--- src/rtl/balanced_line_tx.sv ---
// rtl/balanced_line_tx.sv - Manchester-coded frame transmitter with guaranteed idle gap
module balanced_line_tx #(
  parameter int DATA_W      = 8,
  parameter int HALF_PERIOD = 4,
  parameter int IDLE_GAP    = 20
) (
  input  logic              clk,
  input  logic              globalReset,
  input  logic [DATA_W-1:0] txData,
  input  logic              txValid,
  output logic              txReady,
  output logic              balancedCLK,
  output logic              busy,
  output logic              frameDone
);

  localparam int HALF_W = $clog2(HALF_PERIOD + 1);
  localparam int BIT_W  = $clog2(DATA_W + 1);
  localparam int GAP_W  = $clog2(IDLE_GAP + 1);

  localparam logic [HALF_W-1:0] HALF_LAST = HALF_W'(HALF_PERIOD - 1);
  localparam logic [BIT_W-1:0]  BIT_LAST  = BIT_W'(DATA_W - 1);
  localparam logic [GAP_W-1:0]  GAP_LAST  = GAP_W'(IDLE_GAP - 1);

  typedef enum logic [1:0] {
    ST_IDLE  = 2'd0,
    ST_START = 2'd1,
    ST_DATA  = 2'd2,
    ST_GAP   = 2'd3
  } state_t;

  state_t              state_q, state_d;
  logic [DATA_W-1:0]   shift_q, shift_d;
  logic [HALF_W-1:0]   half_q, half_d;
  logic                phase_q, phase_d;   // 0: first half of bit, 1: second half
  logic [BIT_W-1:0]    bit_q, bit_d;
  logic [GAP_W-1:0]    gap_q, gap_d;
  logic                line_q, line_d;
  logic                ready_q, ready_d;
  logic                busy_q, busy_d;
  logic                done_q, done_d;

  // State and output registers; reset discards any partial frame without a gap.
  always_ff @(posedge clk or posedge globalReset) begin
    if (globalReset) begin
      state_q <= ST_IDLE;
      shift_q <= '0;
      half_q  <= '0;
      phase_q <= 1'b0;
      bit_q   <= '0;
      gap_q   <= '0;
      line_q  <= 1'b0;
      ready_q <= 1'b1;
      busy_q  <= 1'b0;
      done_q  <= 1'b0;
    end else begin
      state_q <= state_d;
      shift_q <= shift_d;
      half_q  <= half_d;
      phase_q <= phase_d;
      bit_q   <= bit_d;
      gap_q   <= gap_d;
      line_q  <= line_d;
      ready_q <= ready_d;
      busy_q  <= busy_d;
      done_q  <= done_d;
    end
  end

  // Next-state logic; line_d is the level the line will carry in the following cycle.
  always_comb begin
    state_d = state_q;
    shift_d = shift_q;
    half_d  = half_q;
    phase_d = phase_q;
    bit_d   = bit_q;
    gap_d   = gap_q;
    line_d  = line_q;
    ready_d = ready_q;
    busy_d  = busy_q;
    done_d  = 1'b0;

    case (state_q)
      ST_IDLE: begin
        line_d = 1'b0;
        if (txValid && ready_q) begin
          shift_d = txData;
          half_d  = '0;
          bit_d   = '0;
          phase_d = 1'b0;
          line_d  = 1'b1;          // start bit first half
          ready_d = 1'b0;
          busy_d  = 1'b1;
          state_d = ST_START;
        end
      end

      ST_START, ST_DATA: begin
        if (half_q != HALF_LAST) begin
          half_d = half_q + 1'b1;
        end else begin
          half_d = '0;
          if (!phase_q) begin
            // Mid-bit: second half carries the complement.
            phase_d = 1'b1;
            line_d  = ~line_q;
          end else begin
            phase_d = 1'b0;
            if (state_q == ST_START) begin
              state_d = ST_DATA;
              line_d  = shift_q[DATA_W-1];
            end else if (bit_q == BIT_LAST) begin
              state_d = ST_GAP;
              line_d  = 1'b0;
              gap_d   = '0;
              done_d  = 1'b1;
            end else begin
              bit_d   = bit_q + 1'b1;
              shift_d = shift_q << 1;
              line_d  = shift_d[DATA_W-1];
            end
          end
        end
      end

      ST_GAP: begin
        line_d = 1'b0;
        if (gap_q == GAP_LAST) begin
          state_d = ST_IDLE;
          ready_d = 1'b1;
          busy_d  = 1'b0;
        end else begin
          gap_d = gap_q + 1'b1;
        end
      end

      default: begin
        state_d = ST_IDLE;
        line_d  = 1'b0;
        ready_d = 1'b1;
        busy_d  = 1'b0;
      end
    endcase
  end

  assign txReady     = ready_q;
  assign balancedCLK = line_q;
  assign busy        = busy_q;
  assign frameDone   = done_q;

endmodule

--- config.mk ---
export PLATFORM = asap7
export DESIGN_NAME = balanced_line_tx
export DESIGN_NICKNAME = d
export VERILOG_FILES = /design/src/rtl/balanced_line_tx.sv
export SDC_FILE = /design/constraint.sdc
export NUM_CORES = 1
export LEC_CHECK = 0
export BUFFER_PORTS_ARGS = -buffer_cell BUFx3_ASAP7_75t_R
export CORE_MARGIN = 2.5
export CORE_UTILIZATION = 59
export CORNER = TC
export CTS_CLUSTER_SIZE = 30
export DETAILED_ROUTE_END_ITERATION = 6
export GPL_TIMING_DRIVEN = 0
export PLACE_DENSITY = 0.8
export SLEW_MARGIN = 15
export SYNTH_ARGS = -nofsm -noshare
export SYNTH_HDL_FRONTEND = slang
export SYNTH_SLANG_ARGS = --single-unit
export TNS_END_PERCENT = 20
--- constraint.sdc ---
# times in ps, capacitances in fF
create_clock -name clk -period 270 [get_ports clk]
set_input_delay 54 -clock clk [delete_from_list [all_inputs] [get_ports clk]]
set_output_delay 54 -clock clk [all_outputs]
set_load 2 [all_outputs]
--- asap7_excerpts/config.mk ---
# Some lines of asap7/config.mk
# A value set with ?= is a default, which the design's own settings replace.
export DONT_USE_CELLS          = *x1p*_ASAP7* *xp*_ASAP7*
export DONT_USE_CELLS          += SDF* ICG*
export MIN_ROUTING_LAYER       ?= M2
export MIN_CLK_ROUTING_LAYER   ?= M4
export MAX_ROUTING_LAYER       ?= M7
--- asap7_excerpts/tech.lef ---
# Some lines of asap7/lef/asap7_tech_1x_201209.lef
LAYER M2
  TYPE ROUTING ;
  DIRECTION HORIZONTAL ;
  WIDTH 0.018 ;
  PITCH 0.045 0.036 ;
END M2
LAYER M3
  TYPE ROUTING ;
  DIRECTION VERTICAL ;
  PITCH 0.036 ;
  WIDTH 0.018 ;
END M3
LAYER M4
  TYPE ROUTING ;
  DIRECTION HORIZONTAL ;
  PITCH 0.048 ;
  WIDTH 0.024 ;
END M4
LAYER M5
  TYPE ROUTING ;
  DIRECTION VERTICAL ;
  PITCH 0.048 ;
  WIDTH 0.024 ;
END M5
LAYER M6
  TYPE ROUTING ;
  DIRECTION HORIZONTAL ;
  PITCH 0.064 ;
  WIDTH 0.032 ;
END M6
LAYER M7
  TYPE ROUTING ;
  DIRECTION VERTICAL ;
  PITCH 0.064 ;
  WIDTH 0.032 ;
  TYPE ROUTING ;
  DIRECTION VERTICAL ;
END M7
# Some lines of asap7/lef/asap7sc7p5t_28_R_1x_220121a.lef
SITE asap7sc7p5t
  CLASS CORE ;
  SIZE 0.054 BY 0.270 ;
END asap7sc7p5t
--- asap7_excerpts/setRC.tcl ---
# Some lines of asap7/setRC.tcl
# kohm/um and fF/um, for estimates until the routed wires are extracted.
set_layer_rc -layer M2 -resistance 4.62311E-02 -capacitance 1.84542E-01
set_layer_rc -layer M3 -resistance 3.63251E-02 -capacitance 1.53955E-01
set_layer_rc -layer M4 -resistance 2.03083E-02 -capacitance 1.89434E-01
set_layer_rc -layer M5 -resistance 1.93005E-02 -capacitance 1.71593E-01
set_layer_rc -layer M6 -resistance 1.18619E-02 -capacitance 1.76146E-01
set_layer_rc -layer M7 -resistance 1.25311E-02 -capacitance 1.47030E-01
set_wire_rc -signal -resistance 3.23151E-02 -capacitance 1.73323E-01
set_wire_rc -clock -resistance 5.13971E-02 -capacitance 1.44549E-01
--- asap7_excerpts/cells.lib ---
/* Excerpt of the cell library that the flow read, with its values unchanged. It holds, for a
   selection of cell families, the type with the most instances after synthesis of the first run. It
   also covers part of the worst setup path after layout of the first run. Some of that path's arcs
   have their delay table, in full. The other tables are samples, cut to their first index points.
   Units and nominal conditions, the same in each file, are given once. Other cells, attributes and
   tables are omitted. */
/* asap7/lib/NLDM/asap7sc7p5t_AO_RVT_TT_nldm_211120.lib.gz */
library (asap7sc7p5t_AO_RVT_TT_nldm_211120) {
  delay_model : table_lookup;
  capacitive_load_unit (1,ff);
  leakage_power_unit : "1pW";
  time_unit : "1ps";
  voltage_unit : "1V";
  nom_temperature : 25;
  nom_voltage : 0.7;
  operating_conditions (PVT_0P7V_25C) {
    process : 1;
    temperature : 25;
    voltage : 0.7;
  }
  cell (AO21x1_ASAP7_75t_R) {
    area : 0.08748;
    leakage_power () {
      value : 121.333;
    }
    pin (Y) {
      direction : output;
      function : "(A1 * A2) + (B)";
    }
    pin (A1) {
      direction : input;
      capacitance : 0.556025;
    }
    pin (A2) {
      direction : input;
      capacitance : 0.57002;
    }
    pin (B) {
      direction : input;
      capacitance : 0.570737;
    }
  }
}
/* asap7/lib/NLDM/asap7sc7p5t_INVBUF_RVT_TT_nldm_220122.lib.gz */
library (asap7sc7p5t_INVBUF_RVT_TT_nldm_211120) {
  lu_table_template (delay_template_7x7_x1) {
    variable_1 : input_net_transition;
    variable_2 : total_output_net_capacitance;
  }
  cell (BUFx3_ASAP7_75t_R) {
    area : 0.08748;
    pin (Y) {
      direction : output;
      function : "A";
      timing () {
        related_pin : "A";
        timing_sense : positive_unate;
        timing_type : combinational;
        cell_fall (delay_template_7x7_x1) {
          index_1 ("5, 10, 20, 40, 80, 160, 320");
          index_2 ("1.44, 2.88, 5.76, 11.52, 23.04, 46.08, 92.16");
          values ( \
            "16.6395, 18.8667, 22.6254, 29.2754, 41.9648, 67.0208, 116.975", \
            "18.3329, 20.5664, 24.3236, 30.9962, 43.6936, 68.7655, 118.733", \
            "22.0225, 24.2364, 27.9728, 34.4761, 47.1618, 72.2073, 122.171", \
            "28.2286, 30.5576, 34.4179, 41.1153, 53.6814, 78.6843, 128.637", \
            "36.802, 39.3076, 43.3931, 50.3196, 63.009, 88.0221, 137.98", \
            "48.5232, 51.374, 55.7983, 62.9923, 75.8811, 100.929, 150.946", \
            "64.3952, 67.6884, 72.6856, 80.5673, 93.6845, 118.575, 168.232" \
          );
        }
      }
    }
    pin (A) {
      direction : input;
      capacitance : 0.62959;
    }
  }
  cell (INVx1_ASAP7_75t_R) {
    area : 0.04374;
    leakage_power () {
      value : 51.1588;
    }
    pin (Y) {
      direction : output;
      function : "!A";
    }
    pin (A) {
      direction : input;
      capacitance : 0.619928;
    }
  }
}
/* asap7/lib/NLDM/asap7sc7p5t_OA_RVT_TT_nldm_211120.lib.gz */
library (asap7sc7p5t_OA_RVT_TT_nldm_211120) {
  cell (OA211x2_ASAP7_75t_R) {
    area : 0.11664;
    leakage_power () {
      value : 158.446;
    }
    pin (Y) {
      direction : output;
      function : "(A1 * B * C) + (A2 * B * C)";
    }
    pin (A1) {
      direction : input;
      capacitance : 0.488092;
    }
    pin (A2) {
      direction : input;
      capacitance : 0.516908;
    }
    pin (B) {
      direction : input;
      capacitance : 0.393812;
    }
    pin (C) {
      direction : input;
      capacitance : 0.404454;
    }
  }
}
/* asap7/lib/NLDM/asap7sc7p5t_SEQ_RVT_TT_nldm_220123.lib */
library (asap7sc7p5t_SEQ_RVT_TT_nldm_220123) {
  power_lut_template (passive_power_template_7x1) {
    variable_1 : input_transition_time;
  }
  cell (DFFASRHQNx1_ASAP7_75t_R) {
    area : 0.37908;
    leakage_power () {
      value : 288.555;
    }
    pin (QN) {
      direction : output;
      function : "IQN";
    }
    pin (CLK) {
      direction : input;
      capacitance : 0.462899;
      internal_power () {
        when : "(!D * !RESETN * !SETN * !QN)";
        rise_power (passive_power_template_7x1) {
          index_1 ("5, 10");
          values ( \
            "0.267014, 0.264108" \
          );
        }
      }
    }
    pin (D) {
      direction : input;
      capacitance : 0.561679;
    }
    pin (RESETN) {
      direction : input;
      capacitance : 0.73979;
    }
    pin (SETN) {
      direction : input;
      capacitance : 1.07945;
    }
    ff (IQN,IQNN) {
      clear : "!SETN";
      clocked_on : "CLK";
      next_state : "!D";
      preset : "!RESETN";
    }
  }
}
/* asap7/lib/NLDM/asap7sc7p5t_SIMPLE_RVT_TT_nldm_211120.lib.gz */
library (asap7sc7p5t_SIMPLE_RVT_TT_nldm_211120) {
  lu_table_template (delay_template_7x7_x1) {
    variable_1 : input_net_transition;
    variable_2 : total_output_net_capacitance;
  }
  cell (AND4x2_ASAP7_75t_R) {
    area : 0.11664;
    pin (Y) {
      direction : output;
      function : "(A * B * C * D)";
      timing () {
        related_pin : "D";
        timing_sense : positive_unate;
        timing_type : combinational;
        cell_rise (delay_template_7x7_x1) {
          index_1 ("5, 10, 20, 40, 80, 160, 320");
          index_2 ("1.44, 2.88, 5.76, 11.52, 23.04, 46.08, 92.16");
          values ( \
            "35.8505, 40.578, 48.2422, 61.3045, 85.008, 130.962, 222.242", \
            "36.7973, 41.5265, 49.1926, 62.25, 85.9679, 131.902, 223.204", \
            "38.3768, 43.1163, 50.7862, 63.8108, 87.5492, 133.474, 224.782", \
            "41.1233, 45.8647, 53.5304, 66.5507, 90.2884, 136.222, 227.52", \
            "45.4448, 50.3057, 58.1236, 71.3448, 95.1587, 141.118, 232.412", \
            "51.8977, 56.9762, 64.9899, 78.3974, 102.398, 148.633, 239.911", \
            "61.5785, 66.982, 75.4104, 89.1755, 113.499, 159.835, 251.369" \
          );
        }
      }
    }
    pin (A) {
      direction : input;
      capacitance : 0.594102;
    }
    pin (B) {
      direction : input;
      capacitance : 0.551155;
    }
    pin (C) {
      direction : input;
      capacitance : 0.548683;
    }
    pin (D) {
      direction : input;
      capacitance : 0.565816;
    }
  }
  cell (NOR2x1_ASAP7_75t_R) {
    area : 0.08748;
    leakage_power () {
      value : 82.0628;
    }
    pin (Y) {
      direction : output;
      function : "(!A * !B)";
    }
    pin (A) {
      direction : input;
      capacitance : 1.00136;
    }
    pin (B) {
      direction : input;
      capacitance : 1.01718;
    }
  }
}
== Word-level counts from Yosys, hierarchy flattened ==
Cells that the tools add are included.
Operators by class
  add/subtract/negate cells: 3
  $mul: 0
  div/mod/pow operators: 0
  $lt $le $gt $ge: 0
  eq/ne operators: 15
  shift operators: 0
  muxes and demuxes: 48
  bitwise gates (word level): 1
  reductions and logical operators: 12
Operator list (number)
  8-bit two-way mux: 5
  5-bit two-way mux: 5
  4-bit two-way mux: 5
  1-bit two-way mux: 16
  2-bit != test, second input constant: 8
  8-bit case mux with 2 select lines: 1
  2-bit two-way mux: 6
  6-bit AND reduction: 2
  5-bit case mux with 2 select lines: 1
  4-bit case mux with 2 select lines: 1
  3-bit two-way mux: 2
  1-bit case mux with 2 select lines: 3
  2-bit case mux with 3 select lines: 1
  3-bit case mux with 2 select lines: 1
  3-bit AND reduction: 2
  2-bit nonzero test: 3
  5-bit by 1-bit adder with 5-bit output, second input constant: 1
  5-bit equality test, second input constant: 1
  5-bit AND reduction: 1
  4-bit by 1-bit adder with 4-bit output, second input constant: 1
  2-bit equality test, second input constant: 2
  4-bit by 3-bit equality test with 1-bit output, second input constant: 1
  3-bit by 1-bit adder with 3-bit output, second input constant: 1
  3-bit by 2-bit != test with 1-bit output, second input constant: 1
  other kinds (8): 8
Storage, ports and cells
  register bits: 27
  latch bits: 0
  bits in writable memories: 0
  bits in read-only memories: 0
  input bits: 11
  output and inout bits: 4
  logic and storage cells: 89
  memories kept: 0

== Depth between registers and ports, before layout ==
Gate-level depths: netlist of the first run.
  depth in word-level cells: 6
  gate-level depth with buffers: 6
  depth with buffers taken out: 4

== Worst setup path before layout of the first run ==
No wires, ideal clock.
  path kind: flip-flop to flip-flop
  from: register half_q[1]
  to: register shift_q[6]
  setup time: 22.8 ps
  data arrival time: 227.4 ps
  data required time: 247.2 ps
  slack: 19.8 ps
  cell stages (with the launch flop): 6
  path buffers: 1
  clock period less this slack: 250.2 ps
  cells stage by stage: DFFASRHQNx1 -> OR2x2 -> OR5x1 -> BUFx6f -> OA211x2 -> AOI21x1
Between the ends
  longest elaborated chain between the ends: 3
RTL lines
  start: declaration: line 34  | logic [HALF_W-1:0] half_q, half_d;
  start signal: assignment: line 59  | half_q <= half_d;
  3-bit by 2-bit != test with 1-bit output: line 99  | if (half_q != HALF_LAST) begin
  2-bit != test (no line)
  6-bit AND reduction (no line)
  end signal: assignment: line 58  | shift_q <= shift_d;
  end: declaration: line 33  | logic [DATA_W-1:0] shift_q, shift_d;
No other way between the ends.
A chain may end at the register's enable or synchronous reset.

== Final worst setup path of the first run ==
  from: register state_q[1]
  to: register bit_q[2]
Between the ends
  longest elaborated chain between the ends: 4
  elaborated cells between the ends (all ways): 12
  those cells by class: eq/ne: 7; mux: 1; reduce/logical: 4
RTL lines
  start: declaration: line 32  | state_t state_q, state_d;
  start signal: assignment: line 57  | state_q <= state_d;
  2-bit by 1-bit equality test with 1-bit output / 2-bit equality test (equally long branches): line 83, 109
  2-bit OR reduction: line 83  | case (state_q)
  2-bit != test (no line) / 2-bit nonzero test (equally long branches)
  6-bit AND reduction (no line)
  end signal: assignment: line 61  | bit_q <= bit_d;
  end: declaration: line 36  | logic [BIT_W-1:0] bit_q, bit_d;
Parallel ways exist; a longest one is shown, timed or not.

== Cells and area after synthesis of the first run, for the excerpt's cell types ==
Instances and area
  DFFASRHQNx1: number 27, area of all instances 10.235 µm²
  INVx1: number 16, area of all instances 0.700 µm²
  AO21x1: number 15, area of all instances 1.312 µm²
  NOR2x1: number 13, area of all instances 1.137 µm²
  OA211x2: number 12, area of all instances 1.400 µm²
  AND4x2: number 1, area of all instances 0.117 µm²
  BUFx3: number 1, area of all instances 0.087 µm²
  other types (28): number 74, area of all instances 8.121 µm²
  all cells: number 159, area of all instances 23.109 µm²

== Worst setup path after layout of the first run, arc by arc ==
With extracted wires. A load is pins plus wire; the timer also models wire resistance, so a delay can differ from the table's value at that load.
Start of the path
  path kind: flip-flop to flip-flop
  clock arrival at the launching flip-flop: 49.8 ps
Arc by arc
  DFFASRHQNx1: timing arc CLK -> QN, edge in and out rise -> fall, wire delay to the input 0.0 ps, slew at the input 42.0 ps, fanout 4, load 4.08 fF, cell delay 83.8 ps
  BUFx3: timing arc A -> Y, edge in and out fall -> fall, wire delay to the input 0.2 ps, slew at the input 47.8 ps, fanout 10, load 8.60 fF, cell delay 38.9 ps
  NOR2x1: timing arc B -> Y, edge in and out fall -> rise, wire delay to the input 0.7 ps, slew at the input 26.4 ps, fanout 2, load 1.68 fF, cell delay 18.3 ps
  AND4x2: timing arc D -> Y, edge in and out rise -> rise, wire delay to the input 0.1 ps, slew at the input 25.4 ps, fanout 6, load 5.21 fF, cell delay 49.7 ps
  AND5x1: timing arc E -> Y, edge in and out rise -> rise, wire delay to the input 0.8 ps, slew at the input 34.8 ps, fanout 1, load 0.80 fF, cell delay 44.8 ps
  AO21x1: timing arc B -> Y, edge in and out rise -> rise, wire delay to the input 0.1 ps, slew at the input 17.2 ps, fanout 1, load 0.83 fF, cell delay 18.1 ps
End of the path
  data arrival time: 305.4 ps
  data required time: 308.9 ps
  slack: 3.5 ps

==> results of run 1 <==
==> synth_stat cells <==
library cell / number / area (µm²)
AND4x1: 2 / 0.204
OR2x2: 3 / 0.262
AOI211x1: 1 / 0.175
AND5x1: 1 / 0.117
TIEHIx1: 1 / 0.0437
NOR2x1: 13 / 1.14
AO21x2: 1 / 0.102
OR4x2: 1 / 0.117
OA22x2: 1 / 0.146
AOI21x1: 11 / 1.28
INVx1: 16 / 0.700
BUFx2: 4 / 0.292
OR3x1: 7 / 0.612
BUFx5: 1 / 0.117
XOR2x2: 1 / 0.160
AO31x2: 1 / 0.233
OA21x2: 4 / 0.408
OAI21x1: 5 / 0.583
AO21x1: 15 / 1.31
BUFx6f: 1 / 0.146
OR5x1: 1 / 0.117
NAND2x1: 5 / 0.437
XNOR2x2: 1 / 0.160
AND4x2: 1 / 0.117
AOI22x1: 1 / 0.146
NOR3x1: 1 / 0.160
DFFASRHQNx1: 27 / 10.2
AO221x1: 2 / 0.292
OR4x1: 2 / 0.204
AND3x1: 6 / 0.525
AND2x2: 6 / 0.525
BUFx3: 1 / 0.0875
AO32x1: 1 / 0.117
OA211x2: 12 / 1.40
OA31x2: 2 / 0.437
==> repair_timing <==
item,4_1_cts,5_1_grt
setup endpoints to repair,0,9
setup buffers,0,3
resized for setup,0,2
==> report_power, final <==
part | switching (mW) | internal [mW]
registers | 0 | 0.0777
logic | 0.00732 | 0.00475
clock network | 0.0335 | 0.0152
==> worst paths after layout <==
kind,start,cells after the start,slack [ps],to
worst max-delay path,state_q[1]$_DFFE_PP0P_,5,3,bit_q[2]$_DFFE_PP0P_
worst min-delay path,txData[0],3,16,shift_q[0]$_DFFE_PP0P_
max in group asynchronous,globalReset,2,125,txReady$_DFFE_PP1P_
min in group asynchronous,globalReset,2,51,gap_q[2]$_DFFE_PP0P_
worst max register to register,state_q[1]$_DFFE_PP0P_,5,3,bit_q[2]$_DFFE_PP0P_
worst min register to register,busy$_DFFE_PP0P_,2,66,busy$_DFFE_PP0P_
==> layer usage <==
layer  routed length, µm  up-vias  global-route usage
M6                     0        0                   0
M7                     0        -                   0
M5                    15        0              0.0135
M1                     -      632                   -
M4                    49       15              0.0125
M3                   225      146              0.0820
M2                   149      954              0.0981
==> cell families after synthesis <==
family / Yosys count
buffers and inverters: 23
AO/OA/AOI/OAI: 57
AND/OR/NAND/NOR: 49
flip-flops: 27
XOR/XNOR: 2
other: 1
==> cell type report <==
class / instances / area, µm² / share of cell area
multi-input combinational: 108 / 11.5 / 0.420
sequential: 27 / 10.2 / 0.374
timing repair buffer: 17 / 1.49 / 0.0544
tap: 44 / 1.28 / 0.0469
tie: 27 / 1.18 / 0.0432
inverter: 16 / 0.714 / 0.0261
buffer: 7 / 0.656 / 0.0240
clock buffer: 4 / 0.292 / 0.0107
==> cell usage in the layout, fill, tap and decap left out, types with 2 or more instances in the layout <==
cell         count
NOR2x1          13
OA31x2           2
OR4x1            2
AND4x1           2
DFFASRHQNx1     27
OA21x2           4
NAND2x1          5
AO221x1          2
AOI21x1         11
AO21x1          15
AND3x1           6
BUFx3           19
OR2x2            3
BUFx2            7
AND2x2           6
TIEHIx1         27
INVx1           15
OAI21x1          5
OA211x2         12
OR3x1            7
==> stage by stage <==
step                      hold WS, ps  cells  utilization
after detailed placement         67.7    243        0.725
after CTS                        16.2    247        0.733
after global routing             13.7    250        0.741
after floorplan                  62.6    185            -
after global placement           66.9    243        0.725
final                            16.3    250        0.741
==> tightest hold or removal path: cells and delay by family <==
kind / cells / cell delay, ps
buffers and inverters: 1 / 14
and+or+nand+nor: 1 / 12
AOI/OAI and AO/OA: 1 / 10
==> state kept, by name, indices dropped and copies added, names as in the netlist <==
| register | flops |
|---|---|
| shift_q | 8 |
| gap_q | 5 |
| bit_q | 4 |
| half_q | 3 |
| state_q | 2 |
| balancedCLK | 1 |
| busy | 1 |
| frameDone | 1 |
| phase_q | 1 |
| txReady | 1 |
==> summary.md, run 1 <==
| Metric | Value |
|---|---|
| Std cell rows | `22` |
| Crit. End Element | `flop` |
| Initial core utilization | `0.626` |
| Largest net degree at the start of global routing | `28` |
| Period utilization | `0.987` |
| Die height | `11.3 µm` |
| Area Overhead vs Synth | `18.3%` |
| Slew Limit Fails | `0` |
| HP Class | `in2reg` |
| Average size of a mapped cell | `0.145 µm²` |
| Fmax | `3750 MHz` |
| Status | `finished, final reports clean` |
| Max Root-Sink Buffers | `2` |
| Die X | `11.3 µm` |
| Core area | `36.9 µm²` |
| Simple-gate share of the synthesized area | `0.196` |
| YS warnings | `1` |
| Mapped cell area | `23.1 µm²` |
| Clock-pin slew on the worst setup and hold paths | `44 ps` |
| Tot Pwr | `139 µW` |
| Clock latency on the worst-skew pair | `51 ps` |
| GR Overflow Total | `0` |
| Routed wire per std cell | `1.76 µm` |
| Setup ws final | `3.46 ps` |
| Fin Clk Skew | `5.19 ps` |
| Cell breakdown of the critical path | `BUFx3, NOR2x1, AND4x2, AND5x1, AO21x1` |
| Final setup vio count | `0` |
| Avg Vias per Cell | `6.99` |
| Routed WL | `439 µm` |
| Xor and xnor area share after synthesis | `0.0139` |
| Max stage delay on crit path | `84 ps` |
| Crit path DAT | `305 ps` |
| TritonCTS clock tree | `done` |
| Worst slew margin | `0.281` |
| Unrepaired setup endpoints after global routing | `yes` |
| Adder-cell share of the synthesized area | `0` |
| Max cap viols | `0` |
| CP top delay family | `simple AND/OR/NAND/NOR gates` |
| DR iter-0 viols | `57` |
| Die Area | `127 µm²` |
| Final Hold Vio Count | `0` |
| RePlAce Congestion | `0.488` |
| Slowest cell on the critical path | `DFFASRHQNx1` |
| Final antenna-violating net count | `0` |
| Worst path required time | `309 ps` |
| Tot GR Track Use | `0.0425` |
| Crit path max fanout | `10` |
| Total CTS buffers | `3` |
| Root Buffer | `BUFx2` |
| Vias | `1747` |
| CTS HTree Levels | `1` |
| N_diodes | `0` |
| # fillers | `189` |
| Vias in the first global route | `1530` |
| Yosys cell types | `35` |
| DR pass1 iterations | `4` |
| Placed inst area | `26.8 µm²` |
| Port Buffer Count | `14` |
| Bufs and invs on worst path | `1` |
| Design area | `27.3 µm²` |
| Clock Sinks | `27` |
| Leakage | `22.5 nW` |
| Largest family of logic cells by synthesized area | `compound AO/OA/AOI/OAI gates` |
| Cell area power density | `5070 mW/mm²` |
| Final HPWL DP | `332 µm` |
| Boundary Pins | `15` |
| Compound-Gate Fraction of Synth Area | `0.287` |
| Hold_buf cts | `0` |
| Syn Inst Count | `159` |
| Setup WS pre-CTS | `2.48 ps` |
| Fin Setup TNS | `0 ps` |
| Max VDD drop | `2210 µV` |
| DRC | `0` |
| First-pass GRT wire length | `720 µm` |
| Layout cell share with drive strength beyond 1 | `0.306` |
| Sequential area share after synthesis | `0.443` |
| Nets | `218` |
| Worst-Margin Slew | `230 ps` |
| Fin crit period | `267 ps` |
| Synthesized flop and latch total | `27` |
| CP Launch Type | `flop` |
| Crit Path Class | `reg2reg` |
(Power assumes the default switching activity.)
==> run 2, diff against run 1 <==
--- a/config.mk
+++ b/config.mk
@@ -13,6 +13,7 @@
 export DETAILED_ROUTE_END_ITERATION = 6
 export GPL_TIMING_DRIVEN = 0
 export PLACE_DENSITY = 0.8
+export RECOVER_POWER = 50
 export SLEW_MARGIN = 15
 export SYNTH_ARGS = -nofsm -noshare
 export SYNTH_HDL_FRONTEND = slang
==> summary.md, run 2 (synthesized netlist as in run 1, its figures left out) <==
| Metric | Value |
|---|---|
| Initial core utilization | `0.626` |
| Port Buffer Count | `14` |
| DRC | `0` |
| Fmax | `3750 MHz` |
| Sequential Power Share | `0.562` |
| CTS HTree Levels | `1` |
| Std cell rows | `22` |
| Top Registers | `shift_q: 8 flops, gap_q: 5 flops, bit_q: 4 flops` |
| Max reg flops | `8` |
| Vias in the first global route | `1530` |
| Finished Core Util | `0.741` |
| Core area | `36.9 µm²` |
| DR pass1 iterations | `4` |
| Layout cell share with drive strength beyond 1 | `0.306` |
| Switching part of the total | `0.295` |
| Final HPWL DP | `332 µm` |
| Routed WL | `440 µm` |
| Unrepaired setup endpoints after global routing | `yes` |
| Crit. End Element | `flop` |
| Largest net degree at the start of global routing | `28` |
| Slew Limit Fails | `0` |
| Crit path max fanout | `10` |
| Final antenna-violating net count | `0` |
| Nets | `218` |
| Switching power | `40.8 µW` |
| Crit Path Class | `reg2reg` |
| Routed wire per std cell | `1.76 µm` |
| Worst path required time | `309 ps` |
| Leakage | `22.5 nW` |
| CP Launch Type | `flop` |
| Worst slew margin | `0.281` |
| Final Hold Vio Count | `0` |
| Tot GR Track Use | `0.0425` |
| Hold_buf cts | `0` |
| Boundary Pins | `15` |
| Clock Sinks | `27` |
| Setup WS pre-CTS | `2.48 ps` |
| Commonest non-fill, non-tap cells in the layout | `27 x DFFASRHQNx1, 27 x TIEHIx1, 18 x BUFx3` |
| Vias | `1747` |
| Setup ws final | `3.46 ps` |
| N_diodes | `0` |
| RePlAce Congestion | `0.488` |
| Placed Cells | `243` |
| Max VDD drop | `2210 µV` |
| GR Overflow Total | `0` |
| Clock latency on the worst-skew pair | `51 ps` |
| Pint | `97.6 µW` |
| Reg with most FFs | `shift_q` |
| Avg Vias per Cell | `6.99` |
| Root Buffer | `BUFx2` |
| Max Root-Sink Buffers | `2` |
| Non-Filler Instances | `250` |
| Die height | `11.3 µm` |
| Fin Clk Skew | `5.19 ps` |
| Clock power frac | `0.352` |
| Period utilization | `0.987` |
| Die Area | `127 µm²` |
| Final setup vio count | `0` |
| First-pass GRT wire length | `720 µm` |
| Crit path DAT | `305 ps` |
| Tot Pwr | `138 µW` |
| HP Class | `in2reg` |
| Area Overhead vs Synth | `18.2%` |
| Status | `finished, final reports clean` |
| Max cap viols | `0` |
| Total CTS buffers | `3` |
| Flop2flop setup slack | `3 ps` |
| Clock-pin slew on the worst setup and hold paths | `44 ps` |
| Die X | `11.3 µm` |
| DR iter-0 viols | `57` |
| Fin crit period | `267 ps` |
| Worst-Margin Slew | `230 ps` |
| Logic pwr share | `0.087` |
| Cell area power density | `5070 mW/mm²` |
| TritonCTS clock tree | `done` |
-- run 2: cell types whose count changed in the layout (fill, tap and decap cells not counted) --
cell	change
BUFx2	+1
BUFx3	-1
-- run 2: area by class of cell --
| cell class | count | area (µm²) |
|---|---|---|
| Timing Repair Buffer | 17 | 1.47 |
| Clock buffer | 4 | 0.292 |
| Multi-Input combinational cell | 108 | 11.5 |
| Inverter | 16 | 0.714 |
| Buffer | 7 | 0.656 |
| Fill cell | 190 | 9.56 |
| Tap cell | 44 | 1.28 |
| Sequential cell | 27 | 10.2 |
| Tie cell | 27 | 1.18 |
-- run 2: what timing repair did --
item | in CTS | in global routing
setup buffers | 0 | 3
resized for setup | 0 | 2
endpoints found under the setup margin | 0 | 9
-- run 2: final timing paths --
check / from / endpoint / depth (start not counted)
setup / recovery: state_q[1]$_DFFE_PP0P_ / bit_q[2]$_DFFE_PP0P_ / 5
hold / removal: txData[0] / shift_q[0]$_DFFE_PP0P_ / 3
setup reg to reg: state_q[1]$_DFFE_PP0P_ / bit_q[2]$_DFFE_PP0P_ / 5
hold reg to reg: busy$_DFFE_PP0P_ / busy$_DFFE_PP0P_ / 2
max in group asynchronous: globalReset / txReady$_DFFE_PP1P_ / 2
min in group asynchronous: globalReset / gap_q[2]$_DFFE_PP0P_ / 2
-- run 2: power groups by stage --
stage	sequential (mW)	combinational [mW]	clock [mW]
after detailed placement	0.0809	0.0119	0
final	0.0778	0.0120	0.0487
after floorplan	0.0809	0.00765	0
after CTS	0.0777	0.0119	0.0493
after global routing	0.0777	0.0128	0.0520
after global placement	0.0809	0.0118	0
-- run 2: stage by stage --
step	TNS (ps)	hold WS (ps)	cell area, µm²
6_report	0	16.3	27.3
5_1_grt	-1.53	13.7	27.3
4_1_cts	0	16.2	27.0
3_5_place_dp	0	67.7	26.8
3_3_place_gp	0	66.9	26.8
2_1_floorplan	0	62.6	24.2
-- run 2: layer usage --
layer,routed length [µm],global-route usage,part of all wire
M2,149,0.0981,0.34
M3,225,0.0820,0.51
M4,49,0.0125,0.11
M5,15,0.0135,0.034
M6,0,0,0
M7,0,0,0
-- run 2: worst max-delay path: stages, from the launching register on --
cell         delay, ps
DFFASRHQNx1         84
BUFx3               39
NOR2x1              18
AND4x2              50
AND5x1              45
AO21x1              18
==> run 3, diff against run 2 <==
==> constraint.sdc (replaced) <==
# times in ps, capacitances in fF
create_clock -name clk -period 250 [get_ports clk]
set_input_delay 50 -clock clk [delete_from_list [all_inputs] [get_ports clk]]
set_output_delay 50 -clock clk [all_outputs]
set_load 2 [all_outputs]
==> summary.md, run 3 (synthesized netlist as in run 1, its figures left out) <==
| Metric | Value |
|---|---|
| Status | `finished, violations left` |
| Failing checks | `setup timing` |
| Unrepaired setup endpoints after global routing | `yes` |
| Max Root-Sink Buffers | `2` |
| Worst slew margin | `0.281` |
| Setup WS pre-CTS | `-16.2 ps` |
| Die X | `11.3 µm` |
| Crit path max fanout | `3` |
| Reg with most FFs | `shift_q` |
| Clock Sinks | `27` |
| Clock-pin slew on the worst setup and hold paths | `43 ps` |
| CP Launch Type | `flop` |
| Largest net degree at the start of global routing | `28` |
| Max reg flops | `8` |
| Port Buffer Count | `14` |
| Commonest non-fill, non-tap cells in the layout | `28 x BUFx3, 27 x DFFASRHQNx1, 27 x TIEHIx1` |
| Crit Path Class | `reg2reg` |
| Core area | `36.9 µm²` |
| Fin Clk Skew | `4.67 ps` |
| N_diodes | `0` |
| Logic pwr share | `0.086` |
| Switching power | `44.5 µW` |
| Avg Vias per Cell | `6.65` |
| Non-Filler Instances | `262` |
| Slowest cell on the critical path | `DFFASRHQNx1` |
| Worst-Margin Slew | `230 ps` |
| TritonCTS clock tree | `done` |
| Routed wire per std cell | `1.74 µm` |
| Cell breakdown of the critical path | `OR2x2, OR5x1, BUFx3, OR4x2, AO21x1` |
| Vias | `1742` |
| Die Area | `127 µm²` |
| Nets | `230` |
| CP top delay family | `simple AND/OR/NAND/NOR gates` |
| HP Class | `in2reg` |
| Crit path DAT | `302 ps` |
| Root Buffer | `BUFx2` |
| Slew Limit Fails | `0` |
| Final setup vio count | `1` |
| Switching part of the total | `0.297` |
| Initial core utilization | `0.626` |
| # fillers | `168` |
| Placed Cells | `243` |
| RePlAce Congestion | `0.488` |
| Layout cell share with drive strength beyond 1 | `0.358` |
| Std cell rows | `22` |
| Routed WL | `457 µm` |
| Bufs and invs on worst path | `1` |
| CTS HTree Levels | `1` |
| Cell area power density | `5230 mW/mm²` |
| Vias in the first global route | `1583` |
| Sequential Power Share | `0.560` |
| Final antenna-violating net count | `0` |
| Fmax | `3980 MHz` |
| Clock latency on the worst-skew pair | `51 ps` |
| Max cap viols | `0` |
| First-pass GRT wire length | `735 µm` |
| Final Hold Vio Count | `0` |
| Worst path required time | `300 ps` |
| Boundary Pins | `15` |
| Pint | `105 µW` |
| Design area | `28.6 µm²` |
| Die height | `11.3 µm` |
| DR pass1 iterations | `3` |
| DR iter-0 viols | `32` |
| Setup ws final | `-1.27 ps` |
| Crit. End Element | `flop` |
| Most common cell after layout, fill and taps aside | `BUFx3` |
| Period utilization | `1.01` |
| Max stage delay on crit path | `70 ps` |
| Max VDD drop | `2070 µV` |
| Area Overhead vs Synth | `24.0%` |
| GR Overflow Total | `0` |
| Leakage | `25.9 nW` |
| Clock power frac | `0.354` |
| DRC | `0` |
| Top Registers | `shift_q: 8 flops, gap_q: 5 flops, bit_q: 4 flops` |
| Total CTS buffers | `3` |
| Tot GR Track Use | `0.0441` |
| Placed inst area | `26.8 µm²` |
| Final HPWL DP | `333 µm` |
| Fin crit period | `251 ps` |
[run 3: changes by cell type in the layout (fill, tap and decap cells not counted), sizes merged]
cell	before	now
BUF	28	40
[run 3: metal layers]
| metal | routed length [µm] | part of all wire | track usage | vias to the layer above |
|---|---|---|---|---|
| M1 | - | - | - | 656 |
| M2 | 154 | 0.34 | 0.0986 | 940 |
| M6 | 0 | 0 | 0 | 0 |
| M3 | 230 | 0.50 | 0.0876 | 132 |
| M7 | 0 | 0 | 0 | - |
| M5 | 19 | 0.042 | 0.0161 | 0 |
| M4 | 52 | 0.11 | 0.0116 | 14 |
[run 3: final timing paths]
check	from	endpoint	slack [ps]	depth (start not counted)
min	txData[0]	shift_q[0]$_DFFE_PP0P_	12	3
max	half_q[1]$_DFFE_PP0P_	bit_q[2]$_DFFE_PP0P_	-1	5
max in group asynchronous	globalReset	txReady$_DFFE_PP1P_	109	2
min in group asynchronous	globalReset	gap_q[1]$_DFFE_PP0P_	47	2
min reg2reg	bit_q[3]$_DFFE_PP0P_	bit_q[3]$_DFFE_PP0P_	65	1
max reg2reg	half_q[1]$_DFFE_PP0P_	bit_q[2]$_DFFE_PP0P_	-1	5
[run 3: repair_timing]
action	CTS	global route
cloned	0	0
setup endpoints to repair	13	13
hold buffers	0	0
resized for setup	7	3
pin swaps	3	6
setup buffers	8	7
[run 3: worst reg2reg max path, stage delays in order (launching register included)]
cell,delay (ps)
DFFASRHQNx1,70
OR2x2,32
OR5x1,57
BUFx3,26
OR4x2,44
AO21x1,23
[run 3: power groups by stage]
stage | combinational [mW] | clock (mW) | sequential, mW
after floorplan | 0.00826 | 0 | 0.0874
after global placement | 0.0127 | 0 | 0.0874
after detailed placement | 0.0128 | 0 | 0.0874
after CTS | 0.0129 | 0.0537 | 0.0840
after global routing | 0.0137 | 0.0569 | 0.0839
final | 0.0129 | 0.0531 | 0.0840
[run 3: area by class of cell]
class | instances | area (µm²) | share of cell area
multi-input cells | 108 | 11.5 | 0.402
flip-flops and latches | 27 | 10.2 | 0.357
repair buffers | 29 | 2.61 | 0.0911
well taps | 44 | 1.28 | 0.0448
tie cells | 27 | 1.18 | 0.0412
plain buffers | 7 | 0.802 | 0.0280
inverters | 16 | 0.744 | 0.0260
clock buffers | 4 | 0.292 | 0.0102
[run 3: stage by stage]
stage / setup TNS, ps / hold slack, ps / power (mW) / utilization
finish: -1.27 / 12.2 / 0.150 / 0.777
global route: -19.8 / 9.02 / 0.155 / 0.777
CTS: -1.69 / 11.1 / 0.151 / 0.759
detailed placement: -137 / 67.7 / 0.100 / 0.725
global placement: -92.7 / 66.9 / 0.100 / 0.725
floorplan: 0 / 58.6 / 0.0956 / -
